**config.mk**
```make
export PLATFORM = ihp-sg13g2
export DESIGN_NAME = rst_sequencer
export DESIGN_NICKNAME = d
export VERILOG_FILES = /design/src/rtl/rst_seq_pkg.sv /design/src/rtl/rst_req_sync.sv /design/src/rtl/rst_sequencer.sv
export SDC_FILE = /design/constraint.sdc
export NUM_CORES = 1
export LEC_CHECK = 0
export ABC_AREA = 1
export BUFFER_PORTS_ARGS = -buffer_cell sg13g2_buf_2
export CORE_ASPECT_RATIO = 1.5
export CORE_MARGIN = 25
export CORE_UTILIZATION = 45
export DETAILED_ROUTE_END_ITERATION = 10
export PLACE_DENSITY = 0.73
export SYNTH_ARGS = -nofsm -noshare
export SYNTH_HDL_FRONTEND = slang
export SYNTH_HIERARCHICAL = 1
export SYNTH_SLANG_ARGS = --single-unit
```
**constraint.sdc**
```tcl
create_clock -name CLOCK -period 1.47 [get_ports CLOCK]
set_input_delay 0.147 -clock CLOCK [delete_from_list [all_inputs] [get_ports CLOCK]]
set_output_delay 0.147 -clock CLOCK [all_outputs]
set_load 0.01 [all_outputs]
```
**src/rtl/rst_seq_pkg.sv**
```systemverilog
// Shared types and constants for the reset sequencer: FSM states, counter
// sizing and the ready-handshake timeout.
package rst_seq_pkg;

    typedef enum logic [1:0] {
        ST_ASSERT,
        ST_RELEASE,
        ST_DONE
    } state_e;

    localparam int ACK_TIMEOUT = 256;

    // One counter serves both the assert stretch and the release gap.
    function automatic int cnt_width(input int min_assert, input int release_gap);
        int longest;
        longest = (min_assert > release_gap) ? min_assert : release_gap;
        return $clog2(longest + 1);
    endfunction

endpackage

```
**src/rtl/rst_req_sync.sv**
```systemverilog
// Vector multi-flop synchroniser with a synchronous active-high clear.
module rst_req_sync #(
    parameter int WIDTH  = 4,
    parameter int STAGES = 2
) (
    input  logic             clk_i,
    input  logic             clr_i,
    input  logic [WIDTH-1:0] d_i,
    output logic [WIDTH-1:0] q_o
);

    logic [WIDTH-1:0] sync_q [STAGES];

    always_ff @(posedge clk_i) begin
        if (clr_i) begin
            for (int s = 0; s < STAGES; s++) sync_q[s] <= '0;
        end else begin
            sync_q[0] <= d_i;
            for (int s = 1; s < STAGES; s++) sync_q[s] <= sync_q[s-1];
        end
    end

    assign q_o = sync_q[STAGES-1];

endmodule

```
**src/rtl/rst_sequencer.sv**
```systemverilog
// Multi-channel reset sequencer: holds channels for a minimum stretch, then releases
// them in ascending order. Define RST_SEQ_ACK_EN to gate each release on RDY_IN.
module rst_sequencer
    import rst_seq_pkg::*;
#(
    parameter int NUM_CH      = 4,
    parameter int SYNC_STAGES = 2,
    parameter int MIN_ASSERT  = 16,
    parameter int RELEASE_GAP = 8
) (
    input  logic              CLOCK,
    input  logic              RESET,
    input  logic [NUM_CH-1:0] RST_REQ,
    output logic [NUM_CH-1:0] RST_OUT,
    output logic              SEQ_DONE,
    output logic              BUSY
`ifdef RST_SEQ_ACK_EN
    ,
    input  logic [NUM_CH-1:0] RDY_IN,
    output logic              TIMEOUT
`endif
);

    localparam int CNT_W = cnt_width(MIN_ASSERT, RELEASE_GAP);
    localparam int IDX_W = $clog2(NUM_CH + 1);
    localparam logic [CNT_W-1:0] ASSERT_LAST = CNT_W'(MIN_ASSERT - 1);
    localparam logic [CNT_W-1:0] GAP_LAST    = CNT_W'(RELEASE_GAP - 1);
    localparam logic [IDX_W-1:0] LAST_CH     = IDX_W'(NUM_CH - 1);

    state_e            state_q, state_d;
    logic [IDX_W-1:0]  start_q, start_d;
    logic [IDX_W-1:0]  nxt_q, nxt_d;
    logic [CNT_W-1:0]  cnt_q, cnt_d;
    logic [NUM_CH-1:0] rst_q, rst_d;
    logic [NUM_CH-1:0] req_s;
    logic [NUM_CH-1:0] req_mask;
    logic [IDX_W-1:0]  req_idx;
    logic [CNT_W-1:0]  cnt_inc;
    logic              req_any;
    logic              gap_ok;

    function automatic logic [NUM_CH-1:0] clear_ch(input logic [NUM_CH-1:0] v,
                                                    input logic [IDX_W-1:0]  idx);
        logic [NUM_CH-1:0] r;
        r = v;
        for (int k = 0; k < NUM_CH; k++) if (IDX_W'(k) == idx) r[k] = 1'b0;
        return r;
    endfunction

    rst_req_sync #(.WIDTH(NUM_CH), .STAGES(SYNC_STAGES)) u_req_sync (
        .clk_i(CLOCK), .clr_i(RESET), .d_i(RST_REQ), .q_o(req_s)
    );

`ifdef RST_SEQ_ACK_EN
    localparam int WAIT_W = $clog2(ACK_TIMEOUT);
    localparam logic [WAIT_W-1:0] WAIT_LAST = WAIT_W'(ACK_TIMEOUT - 1);

    logic [NUM_CH-1:0] rdy_s;
    logic [WAIT_W-1:0] wait_q, wait_d;
    logic              tmo_q, tmo_d;
    logic              rdy_prev;

    rst_req_sync #(.WIDTH(NUM_CH), .STAGES(SYNC_STAGES)) u_rdy_sync (
        .clk_i(CLOCK), .clr_i(RESET), .d_i(RDY_IN), .q_o(rdy_s)
    );

    // Ready of the channel just below the one waiting to be released.
    always_comb begin
        rdy_prev = 1'b0;
        for (int k = 0; k < NUM_CH; k++) if (IDX_W'(k + 1) == nxt_q) rdy_prev = rdy_s[k];
    end

    always_ff @(posedge CLOCK) begin
        if (RESET) begin
            wait_q <= '0;
            tmo_q  <= 1'b0;
        end else begin
            wait_q <= wait_d;
            tmo_q  <= tmo_d;
        end
    end

    assign TIMEOUT = tmo_q;
    assign gap_ok  = (cnt_q == GAP_LAST) && (rdy_prev || (wait_q == WAIT_LAST));
`else
    assign gap_ok  = (cnt_q == GAP_LAST);
`endif

    // Lowest requesting channel and the mask of it plus all its dependents.
    always_comb begin
        req_idx = '0;
        for (int k = NUM_CH - 1; k >= 0; k--) if (req_s[k]) req_idx = IDX_W'(k);
        req_mask = '0;
        for (int k = 0; k < NUM_CH; k++) req_mask[k] = (IDX_W'(k) >= req_idx);
    end

    assign req_any = |req_s;
    assign cnt_inc = (cnt_q == '1) ? cnt_q : cnt_q + CNT_W'(1);

    always_ff @(posedge CLOCK) begin
        if (RESET) begin
            state_q <= ST_ASSERT;
            start_q <= '0;
            nxt_q   <= '0;
            cnt_q   <= '0;
            rst_q   <= '1;
        end else begin
            state_q <= state_d;
            start_q <= start_d;
            nxt_q   <= nxt_d;
            cnt_q   <= cnt_d;
            rst_q   <= rst_d;
        end
    end

    always_comb begin
        state_d = state_q;
        start_d = start_q;
        nxt_d   = nxt_q;
        cnt_d   = cnt_q;
        rst_d   = rst_q;
`ifdef RST_SEQ_ACK_EN
        wait_d  = '0;
        tmo_d   = 1'b0;
`endif
        unique case (state_q)
            ST_ASSERT: begin
                if (req_any) begin
                    if (req_idx < start_q) start_d = req_idx;
                    rst_d = rst_q | req_mask;
                    cnt_d = '0;
                end else if (cnt_q == ASSERT_LAST) begin
                    rst_d   = clear_ch(rst_q, start_q);
                    cnt_d   = '0;
                    nxt_d   = start_q + IDX_W'(1);
                    state_d = (start_q == LAST_CH) ? ST_DONE : ST_RELEASE;
                end else begin
                    cnt_d = cnt_inc;
                end
            end
            ST_RELEASE: begin
                // Requests at or above nxt_q target channels that are still held.
                if (req_any && (req_idx < nxt_q)) begin
                    start_d = req_idx;
                    rst_d   = rst_q | req_mask;
                    cnt_d   = '0;
                    state_d = ST_ASSERT;
                end else if (gap_ok) begin
                    rst_d = clear_ch(rst_q, nxt_q);
                    cnt_d = '0;
                    nxt_d = nxt_q + IDX_W'(1);
                    if (nxt_q == LAST_CH) state_d = ST_DONE;
`ifdef RST_SEQ_ACK_EN
                    tmo_d = !rdy_prev;
`endif
                end else begin
                    if (cnt_q != GAP_LAST) cnt_d = cnt_inc;
`ifdef RST_SEQ_ACK_EN
                    if (cnt_q == GAP_LAST) wait_d = wait_q + WAIT_W'(1);
`endif
                end
            end
            ST_DONE: begin
                if (req_any) begin
                    start_d = req_idx;
                    rst_d   = rst_q | req_mask;
                    cnt_d   = '0;
                    state_d = ST_ASSERT;
                end
            end
            default: state_d = ST_ASSERT;
        endcase
    end

    always_comb begin
        SEQ_DONE = (state_q == ST_DONE);
        BUSY     = (state_q == ST_ASSERT) || (state_q == ST_RELEASE);
    end

    assign RST_OUT = rst_q;

endmodule

```
* Word-level counts from Yosys, hierarchy flattened
Memories as Yosys holds them, arrays and structs flattened.
Cells that the tools add are included.
** Word-level totals
- Bits in writable memories :: 8
- Output and inout bits :: 6
- Memories kept :: 1
- Word-level logic and storage cells :: 120
- Bits in registers :: 17
** Memories
- u_req_sync.sync_q :: words 2, width 4, read ports 2, clocked after memory_dff 0, write ports 2, RTL line rst_req_sync.sv:12 : logic [WIDTH-1:0] sync_q [STAGES];
** Operators by class
- Eq/ne operators :: 34
- Reductions and logical operators :: 16
- Mux-type cells :: 49
- Magnitude comparators :: 6
- $add $sub $neg :: 3
- Bitwise gates (word level) :: 3
** Operators by type and width (count)
- $mux 5 :: 7
- $mux 3 :: 11
- $ne 3x3->1 const B :: 11
- $mux 4 :: 7
- $reduce_and 6->1 :: 4
- $mux 2 :: 8
- $pmux 5 s3 :: 1
- $reduce_and 5->1 :: 3
- $ne 2x2->1 const B :: 7
- $eq 2x3->1 const A :: 4
- $pmux 4 s3 :: 1
- $mux 1 :: 11
- $pmux 3 s3 :: 1
- $add 3x1->3 const B :: 2
- $eq 1x3->1 const A :: 2
- $eq 3x2->1 const B :: 2
- $ge 1x3->1 const A :: 2
- $ge 2x3->1 const A :: 2
- $logic_not 3->1 :: 2
- $lt 3x3->1 :: 2
- $pmux 2 s3 :: 1
- $pmux 3 s2 :: 1
- $add 5x1->5 const B :: 1
- $eq 5x3->1 const B :: 1
- other kinds (16) :: 17

* Logic depth before layout (Yosys ltp)
Gate-level depths: netlist of the first run.
An unclocked memory read counts as a cell.
- Word-level depth :: 9
- Gate-level depth with buffers :: 14
- Gate-level depth less buffers :: 13

* Hierarchy
The synthesis of the first run kept the hierarchy.
** By module, submodules not included
- rst_sequencer :: area each 2199.0 µm², cells each 180, seq. area each 783.8 µm², times used 1
- rst_req_sync :: area each 529.8 µm², cells each 29, seq. area each 391.9 µm², times used 1

* Worst setup path after synthesis of the first run
OpenSTA, ideal clock, no wires.
- Path type :: register -> register
- Start :: memory u_req_sync.sync_q[1][1] (netlist: u_req_sync/sync_q[0][5])
- End :: register rst_q[2] (netlist: RST_OUT[2])
- Library setup time :: 0.125 ns
- Data arrival time :: 0.954 ns
- Data required time :: 1.345 ns
- Path buffers :: 2
- Setup slack :: 0.390 ns
- Stages on the path, launching flop included :: 13
- Period minus slack after synthesis :: 1.080 ns
- Path through :: dfrbpq_1 > buf_1 > nor2_2 > nand3_1 > buf_4 > nand2_2 > nand2_2 > nand2_2 > o21ai_1 > nor2b_1 > nand2_1 > nand2_1 > nand3_1
** RTL lines
- start: declaration :: RTL line rst_req_sync.sv:12
- end signal: assignment :: RTL line rst_sequencer.sv:112 : rst_q <= rst_d;
- end: declaration :: RTL line rst_sequencer.sv:34 : logic [NUM_CH-1:0] rst_q, rst_d;

==> results.cfg, run 1 <==
[worst_setup_path]
crit_path_max_incr_delay_ns = 0.22
worstPathCellList = nor2_2 -> nand3_1 -> buf_1 -> a21oi_1 -> a21oi_1 -> nor2b_2 -> o21ai_1 -> a21oi_1
required_ns = 1.53
endpoint_kind = flop
crit_type = reg -> reg
critPathMaxFanout = 8
worstRegToRegCells = 8
cpMostUsedCell = a21oi_1
startpoint_type = flop
cpMaxStageDelayCell = a21oi_1
arrival_ns = 1.35

[power_and_ir_drop]
powerDensity_mw_per_mm2 = 695.1
power_frac_seq = 0.532
finalPower_mw = 2.115
clockPowerShare = 0.125
peakVddDrop_mv = 5.797
p_leak_nw = 174.0
power_frac_comb = 0.343
swShare = 0.3050
p_sw_mw = 0.6451
internal_power_mw = 1.470

[clock_network]
clock_sink_count = 24
cts_tree = built
cts_root_buffer = buf_4
h-tree-depth = 2
cts_resized = 0
clk_latency_ns = 0.20
path_clk_slew_ns = 0.05
clockBufferDepth = 2
postCtsSetupBuffers = 0
cts_made_buffers = 5
cts_hold_buf = 0

[place]
portBuffers = 11
dp_hpwl_mm = 3.563
dpl_worst_slack_ns = 0.2305
place_inst = 241
routabilityCongestion = 0.4657
dpl_cell_area_mm2 = 0.002970

[flow_run]
drv_cap = 0

[routing]
dr_wl_metal4_um = 165
wire_per_inst_um = 18.01
drt_wl_total_mm = 4.430
drc_errors = 0
wl_metal3_mm = 1.483
wl_metal2_mm = 2.781
dr_total_vias = 1297
firstDrtPassIters = 4
via_per_inst = 5.272
ant_nets = 0
drtIter0Drc = 80

[timing]
hold_viol = 0
timing.final.crit_share = 0.8769
finalSetupViolCount = 0
setup_slack_ns = 0.1809
grt_setup_unrepaired = false
fmax_ghz = 0.7757
layout_min_cycle_time_ns = 1.289
tns_ns = 0
final_max_slew_viol_count = 0
skew_ns = 0.008952
worstMarginPinSlew_ns = 0.2128
drv_fanout = 0
relSlewSlack = 0.9151

[die]
die-width_um = 113.6
die_area_mm2 = 0.01651
start_util = 0.4784
dieHeight_um = 145.4
io_pins = 12
num_tap_cells = 0
coreArea_mm2 = 0.005704
rows = 24

[synth]
syn_area_mm2 = 0.002729
synth_common_cells = nand2_1 (29), inv_1 (28), dfrbpq_1 (24)
synth.mux.area_fraction = 0
yosysTopAreaCellShare = 0.4309
synth_comb_area_leader = simple AND/OR/NAND/NOR gates
synth_xor_area_frac = 0.01064
synth_compound_area_frac = 0.1356
synthCells = 209
ys_seq_area_frac = 0.4309
synth.most_common_cell = nand2_1
yosys_warnings = 4
yosysUniqueCellTypes = 27
ys_ff_latch = 24
synth_area_leaders = dfrbpq_1 (43%), nand2_1 (7.7%), a21oi_1 (7.0%)
avgSynthCellArea_um2 = 13.06
synth-simple-area-share = 0.3271
synth.largest_area_cell = dfrbpq_1
synth-main-ff-cell = dfrbpq_1

[outcome]
status = completed

[final_layout]
fillCellCount = 349
drive_gt1_frac = 0.1585
antenna_cells = 0
fin_nets = 254
syn_to_final_growth_pct = 11.50
design_area_mm2 = 0.003043
final_cells = 246

[grt]
grt_max_degree = 9
grt_pass1_wl_mm = 7.063
track_usage = 0.03917
overflow = 0
grt_pass1_vias = 1215
antenna_found_initial = 0

[worst_hold_path]
hp-class = in -> reg
holdPathStages = 3
==> flip-flops by register name, indices dropped and copies added, names as in the netlist <==
name	cells
cnt_q	5
nxt_q	3
RST_OUT	4
start_q	2
u_req_sync/sync_q	8
state_q	2
==> logic make-up (layout without fill, tap and decap cells) <==
logic type / count (synthesis) / count (layout)
other cells: 2 / 24
compound gates: 40 / 40
buf+inv: 39 / 54
simple gates: 102 / 102
flops: 24 / 24
xor+xnor: 2 / 2
==> worst max-delay path, delay by kind of cell, from the launching register on <==
kind | cells | cell delay, ns
compound gates | 4 | 0.49
buf+inv | 1 | 0.20
flops | 1 | 0.19
simple gates | 3 | 0.27
==> power groups by stage <==
stage | sequential (mW) | combinational, mW | clock (mW)
floorplan | 1.13 | 0.540 | 0
global placement | 1.14 | 0.724 | 0
detailed placement | 1.14 | 0.726 | 0
CTS | 1.13 | 0.729 | 0.274
global route | 1.14 | 0.816 | 0.298
finish | 1.12 | 0.725 | 0.265
==> cell usage in the layout, fill, tap and decap left out <==
| cell | instances |
|---|---|
| nor2_2 | 3 |
| a22oi_1 | 1 |
| inv_2 | 3 |
| nand2_1 | 29 |
| nor3_2 | 1 |
| nand3_1 | 20 |
| nand3b_1 | 1 |
| tiehi | 24 |
| and3_1 | 1 |
| nand2_2 | 11 |
| o21ai_1 | 17 |
| buf_2 | 11 |
| nand2b_1 | 2 |
| xnor2_1 | 1 |
| buf_4 | 5 |
| nand2b_2 | 2 |
| a21oi_1 | 21 |
| nor3_1 | 4 |
| dfrbpq_1 | 24 |
| nor2_1 | 19 |
| inv_1 | 28 |
| xor2_1 | 1 |
| nor2b_2 | 1 |
| inv_4 | 1 |
| nor2b_1 | 8 |
| buf_1 | 6 |
| a21oi_2 | 1 |
==> through the flow <==
step	util	hold WS, ns
finish	0.5334	0.09598
global route	0.5334	0.07847
CTS	0.5334	0.08716
detailed placement	0.5207	0.2405
global placement	0.5207	0.2382
floorplan	-	0.1997
==> final timing paths <==
| kind | from | to | slack [ns] |
|---|---|---|---|
| max | u_req_sync/sync_q[0][4]$_SDFF_PP0_ | start_q[0]$_SDFFE_PP0P_ | 0.18 |
| min | RST_REQ[3] | u_req_sync/sync_q[0][3]$_SDFF_PP0_ | 0.1 |
| max reg2reg | u_req_sync/sync_q[0][4]$_SDFF_PP0_ | start_q[0]$_SDFFE_PP0P_ | 0.18 |
| min reg2reg | u_req_sync/sync_q[0][0]$_SDFF_PP0_ | u_req_sync/sync_q[0][4]$_SDFF_PP0_ | 0.25 |
==> metal layers <==
metal   track usage  vias up  part of all wire
Metal2       0.1147      531              0.63
Metal5            0        -                 0
Metal4            0        0             0.037
Metal1            -      737                 -
Metal3      0.04872       29              0.33
==> layout make-up <==
| class | count | area, µm² | area share |
|---|---|---|---|
| multi-input cells | 144 | 1292 | 0.4246 |
| tie cells | 24 | 174.2 | 0.05725 |
| repair buffers | 17 | 143.3 | 0.04711 |
| inverters | 32 | 185.1 | 0.06082 |
| flip-flops and latches | 24 | 1176 | 0.3864 |
| clock buffers | 5 | 72.58 | 0.02385 |
(Power assumes the default switching activity.)
==> run 2, diff against run 1 <==
CORE_UTILIZATION = 40   (was 45)
HOLD_SLACK_MARGIN = 0.15   (was default)
PLACE_DENSITY = 0.67   (was 0.73)
==> run 2 against run 1 <==
Utilization down 5.6 points. Sequential share of layout area down 1.1 points. Register-to-register slack better by 0.04 ns. Non-clock buffer count up 6. Largest cell class unchanged. Via count up 1.5%. Wire length up 0.65%. Critical endpoint is now nxt_q[1]$_SDFFE_PP0P_. Largest power group unchanged. Worst hold slack better by 0.16 ns. Sequential cell count unchanged.
==> results.cfg, run 2 (synthesis results as in run 1) <==
[worst_setup_path]
startpoint_type = flop
rrSetupSlack_ns = 0.22
arrival_ns = 1.32
r2r-start = u_req_sync/sync_q[0][5]$_SDFF_PP0_
r2r_end = nxt_q[1]$_SDFFE_PP0P_
critPathMaxFanout = 8
endpoint_kind = flop
required_ns = 1.54
crit_type = reg -> reg
worstRegToRegCells = 10

[final_layout]
design_area_mm2 = 0.003132
multi_input_area_mm2 = 0.001292
mostFrequentLayoutCell = nand2_1
fillCellCount = 425
largest_reg_flops = 8
antenna_cells = 0
mostFrequentLayoutCells = nand2_1 (29), inv_1 (28), dfrbpq_1 (24), tiehi (24), a21oi_1 (21)
fin_nets = 260
syn_to_final_growth_pct = 14.76
regMostFlops = u_req_sync/sync_q
drive_gt1_frac = 0.1548
regArea_mm2 = 0.001176

[timing]
skew_ns = 0.004196
grt_setup_unrepaired = false
relSlewSlack = 0.9126
worstMarginPinSlew_ns = 0.2192
drv_fanout = 0
final_max_slew_viol_count = 0
timing.final.crit_share = 0.8483
finalSetupViolCount = 0
fmax_ghz = 0.8019
tns_ns = 0
hold_viol = 0
hold_ws_ns = 0.2517
layout_min_cycle_time_ns = 1.247

[clock_network]
clockBufferDepth = 2
cts_resized = 0
clock_sink_count = 24
cts_tree = built
path_clk_slew_ns = 0.05
cts_root_buffer = buf_4
h-tree-depth = 2
clk_latency_ns = 0.19
cts_made_buffers = 5

[grt]
grt_pass1_vias = 1345
grt_max_degree = 9
grt_pass1_wl_mm = 7.725
track_usage = 0.03818
overflow = 0
antenna_found_initial = 0

[routing]
firstDrtPassIters = 4
drc_errors = 0
ant_nets = 0
drt_wl_total_mm = 4.459
dr_total_vias = 1317
wire_per_inst_um = 17.69
via_per_inst = 5.226
drtIter0Drc = 97

[die]
coreArea_mm2 = 0.006557
io_pins = 12
start_util = 0.4162
rows = 26
dieHeight_um = 151.2
die-width_um = 117.4
die_area_mm2 = 0.01775
num_tap_cells = 0

[power_and_ir_drop]
p_leak_nw = 220.8
powerDensity_mw_per_mm2 = 677.6
peakVddDrop_mv = 9.079

[outcome]
status = completed

[worst_hold_path]
whs_endpoint = u_req_sync/sync_q[0][7]$_SDFF_PP0_
hp-class = reg -> reg
holdPathStages = 2
min_from = u_req_sync/sync_q[0][3]$_SDFF_PP0_

[place]
dp_hpwl_mm = 3.591
dpl_cell_area_mm2 = 0.002977
routabilityCongestion = 0.4672
portBuffers = 11

[flow_run]
drv_cap = 0
run 2: cell types whose count changed in the layout (fill, tap and decap cells not counted), sizes merged:
cell,previous run,this run
buf,22,23
dlygate4sd3,0,5
run 2: worst max-delay path by stage:
stage,start,end,cells past startpoint
global route,u_req_sync/sync_q[0][5]$_SDFF_PP0_,nxt_q[1]$_SDFFE_PP0P_,10
floorplan,u_req_sync/sync_q[0][5]$_SDFF_PP0_,RST_OUT[2]$_SDFFE_PP1P_,12
global placement,u_req_sync/sync_q[0][5]$_SDFF_PP0_,nxt_q[1]$_SDFFE_PP0P_,10
detailed placement,u_req_sync/sync_q[0][5]$_SDFF_PP0_,nxt_q[1]$_SDFFE_PP0P_,10
finish,u_req_sync/sync_q[0][5]$_SDFF_PP0_,nxt_q[1]$_SDFFE_PP0P_,10
CTS,u_req_sync/sync_q[0][5]$_SDFF_PP0_,nxt_q[1]$_SDFFE_PP0P_,10
run 2: layout make-up:
cell class | count | area share
Clock buffer | 5 | 0.02318
Sequential cell | 24 | 0.3754
Inverter | 32 | 0.05910
Timing Repair Buffer | 23 | 0.07416
Tie cell | 24 | 0.05562
Multi-Input combinational cell | 144 | 0.4125
run 2: power by group:
group | total (mW) | internal (mW) | switching, mW
clock network | 0.263 | 0.125 | 0.137
logic | 0.735 | 0.300 | 0.435
registers | 1.12 | 1.05 | 0.0707
run 2: layer usage:
layer,track usage,routed length [µm],vias to the layer above,share of wire
Metal5,0,4,-,0.00090
Metal4,0,96,2,0.022
Metal3,0.05051,1616,20,0.36
Metal2,0.1107,2742,550,0.61
Metal1,-,-,745,-
run 2: stage by stage:
stage                     std cells  worst slack, ns  power, mW  utilization
after CTS                       252           0.2282      2.145       0.4776
after global routing            252          0.07511      2.278       0.4776
after floorplan                 231           0.3903      1.671            -
after global placement          242           0.2398      1.857       0.4541
after detailed placement        242           0.2422      1.866       0.4541
final                           252           0.2229      2.122       0.4776
run 2: critical path, stage by stage, from the launching register on:
cell and delay (ns):
dfrbpq_1 0.19, nor2_2 0.10, nand3_1 0.08, buf_1 0.17, inv_1 0.09, a22oi_1 0.09
a21oi_1 0.13, nand2_2 0.10, inv_2 0.05, o21ai_1 0.06, a21oi_1 0.07
run 2: timing repair:
item	CTS	global route
hold endpoints to repair	6	0
hold buffers	5	0
setup endpoints to repair	0	0
setup buffers	0	0
==> run 3, diff against run 2 <==
clock period = 1.3 ns   (was 1.47 ns; I/O delays follow)
==> run 3 against run 2 <==
Clock skew grew 0.0016 ns. Cell area grew 2.4%. Sequential cell count is the same. Maximum frequency grew 4.3%. Sequential power grew 14%. Worst hold slack lost 0.0016 ns. Utilization grew 1.1 points. Count of clock-buffer cells in the layout is the same. Register-to-register slack lost 0.12 ns. First-iteration DRC count grew 38%. Critical path type unchanged. Critical endpoint is now nxt_q[2]$_SDFFE_PP0P_. Largest power group unchanged.
==> results.cfg, run 3 (synthesis results as in run 1) <==
[outcome]
status = completed

[routing]
dr_total_vias = 1378
dr_wl_metal4_um = 276
wire_per_inst_um = 17.61
firstDrtPassIters = 4
drt_wl_total_mm = 4.560
drtIter0Drc = 134
via_per_inst = 5.320
ant_nets = 0
wl_metal3_mm = 1.609
wl_metal2_mm = 2.673
drc_errors = 0

[worst_setup_path]
critPathMaxFanout = 6
worstPathCellList = inv_2 -> nor2_2 -> buf_1 -> nand2_1 -> o21ai_1 -> nor2b_1 -> xnor2_1 -> nand2_1 -> a21oi_1
crit_family = simple AND/OR/NAND/NOR gates
endpoint_kind = flop
crit_cells = 9
crit_type = reg -> reg
crit_path_max_incr_delay_ns = 0.20
rrSetupSlack_ns = 0.10
cpMaxStageDelayCell = dfrbpq_1
worstRegToRegCells = 9
worstSetupEndpoint = nxt_q[2]$_SDFFE_PP0P_
r2r-start = state_q[0]$_SDFFE_PP0P_
startpoint_type = flop
required_ns = 1.36
arrival_ns = 1.25
critPathBufInv = 2
cpMostUsedCell = nand2_1
cp-startpoint = state_q[0]$_SDFFE_PP0P_
r2r_end = nxt_q[2]$_SDFFE_PP0P_

[clock_network]
clk_latency_ns = 0.19
cts_made_buffers = 5
path_clk_slew_ns = 0.05
clock_sink_count = 24
cts_root_buffer = buf_4
cts_tree = built
clockBufferDepth = 2
h-tree-depth = 2

[place]
dp_hpwl_mm = 3.555
place_inst = 243
dpl_worst_slack_ns = 0.1084
routabilityCongestion = 0.4699
portBuffers = 11

[grt]
overflow = 0
grt_pass1_vias = 1194
antenna_found_initial = 0
grt_pass1_wl_mm = 7.315
track_usage = 0.03713
grt_max_degree = 9

[final_layout]
fillCellCount = 413
drive_gt1_frac = 0.1699
fin_nets = 267
final_util = 0.4889
mostFrequentLayoutCells = nand2_1 (29), inv_1 (28), tiehi (24)
syn_to_final_growth_pct = 17.49
largest_reg_flops = 8
antenna_cells = 0
regMostFlops = u_req_sync/sync_q
final_cells = 259
mostFrequentLayoutCell = nand2_1

[die]
coreArea_mm2 = 0.006557
num_tap_cells = 0
start_util = 0.4162
die_area_mm2 = 0.01775
die-width_um = 117.4
rows = 26
io_pins = 12
dieHeight_um = 151.2

[timing]
setup_slack_ns = 0.1044
worstMarginPinSlew_ns = 0.2017
fmax_ghz = 0.8364
timing.final.crit_share = 0.9197
relSlewSlack = 0.9196
finalSetupViolCount = 0
drv_fanout = 0
layout_min_cycle_time_ns = 1.196
hold_ws_ns = 0.2500
final_max_slew_viol_count = 0
hold_viol = 0
grt_setup_unrepaired = true
skew_ns = 0.005802

[flow_run]
drv_cap = 0

[power_and_ir_drop]
peakVddDrop_mv = 6.594
p_leak_nw = 218.6
finalPower_mw = 2.425
powerDensity_mw_per_mm2 = 756.3

[worst_hold_path]
hp-class = reg -> reg
[run 3: changes by cell type in the layout (fill, tap and decap cells not counted)]
cell      delta
nor3_1       -1
buf_4        +1
dfrbpq_1     -2
nor3_2       +1
dfrbpq_2     +2
buf_1        +6
a21oi_1      -1
a21oi_2      +1
[run 3: layout make-up]
class | instances | area [µm²] | share of cell area
sequential | 24 | 1179 | 0.3679
timing repair buffer | 30 | 290.3 | 0.09055
multi-input combinational | 144 | 1305 | 0.4069
clock buffer | 5 | 72.58 | 0.02264
inverter | 32 | 185.1 | 0.05773
tie | 24 | 174.2 | 0.05433
[run 3: power breakdown]
part           internal (mW)  switching, mW
sequential              1.20         0.0804
clock                  0.142          0.149
combinational          0.354          0.504
[run 3: worst min path at each step]
stage                                             startpoint                            endpoint  slack, ns  cells after the start
after floorplan                                        RESET               nxt_q[2]$_SDFFE_PP0P_       0.18                      1
after global placement    u_req_sync/sync_q[0][3]$_SDFF_PP0_  u_req_sync/sync_q[0][7]$_SDFF_PP0_       0.24                      2
after detailed placement  u_req_sync/sync_q[0][3]$_SDFF_PP0_  u_req_sync/sync_q[0][7]$_SDFF_PP0_       0.24                      2
after CTS                 u_req_sync/sync_q[0][3]$_SDFF_PP0_  u_req_sync/sync_q[0][7]$_SDFF_PP0_       0.25                      2
after global routing      u_req_sync/sync_q[0][3]$_SDFF_PP0_  u_req_sync/sync_q[0][7]$_SDFF_PP0_       0.26                      2
final                     u_req_sync/sync_q[0][3]$_SDFF_PP0_  u_req_sync/sync_q[0][7]$_SDFF_PP0_       0.25                      2
[run 3: per-stage QoR]
| step | TNS [ns] | area [µm²] |
|---|---|---|
| 3_5_place_dp | 0 | 2987 |
| 5_1_grt | -0.003659 | 3206 |
| 4_1_cts | 0 | 3141 |
| 3_3_place_gp | 0 | 2987 |
| 6_report | 0 | 3206 |
| 2_1_floorplan | 0 | 2889 |
[run 3: worst reg2reg max path: cells and delay by family, from the launching register on]
family	cells	stage delay (ns)
AO/OA/AOI/OAI	2	0.14
buffers and inverters	2	0.20
XOR/XNOR	1	0.10
AND/OR/NAND/NOR	4	0.40
flip-flops	1	0.20
[run 3: repair_timing]
item	in CTS	in global routing
endpoints found under the hold margin	6	0
setup buffers	0	6
resized for setup	0	5
hold buffers	5	0
setup endpoints to repair	0	6
[run 3: routing by layer]
layer | global-route usage | share of wire
Metal2 | 0.1121 | 0.59
Metal3 | 0.04590 | 0.35
Metal4 | 0 | 0.061
Metal5 | 0 | 0
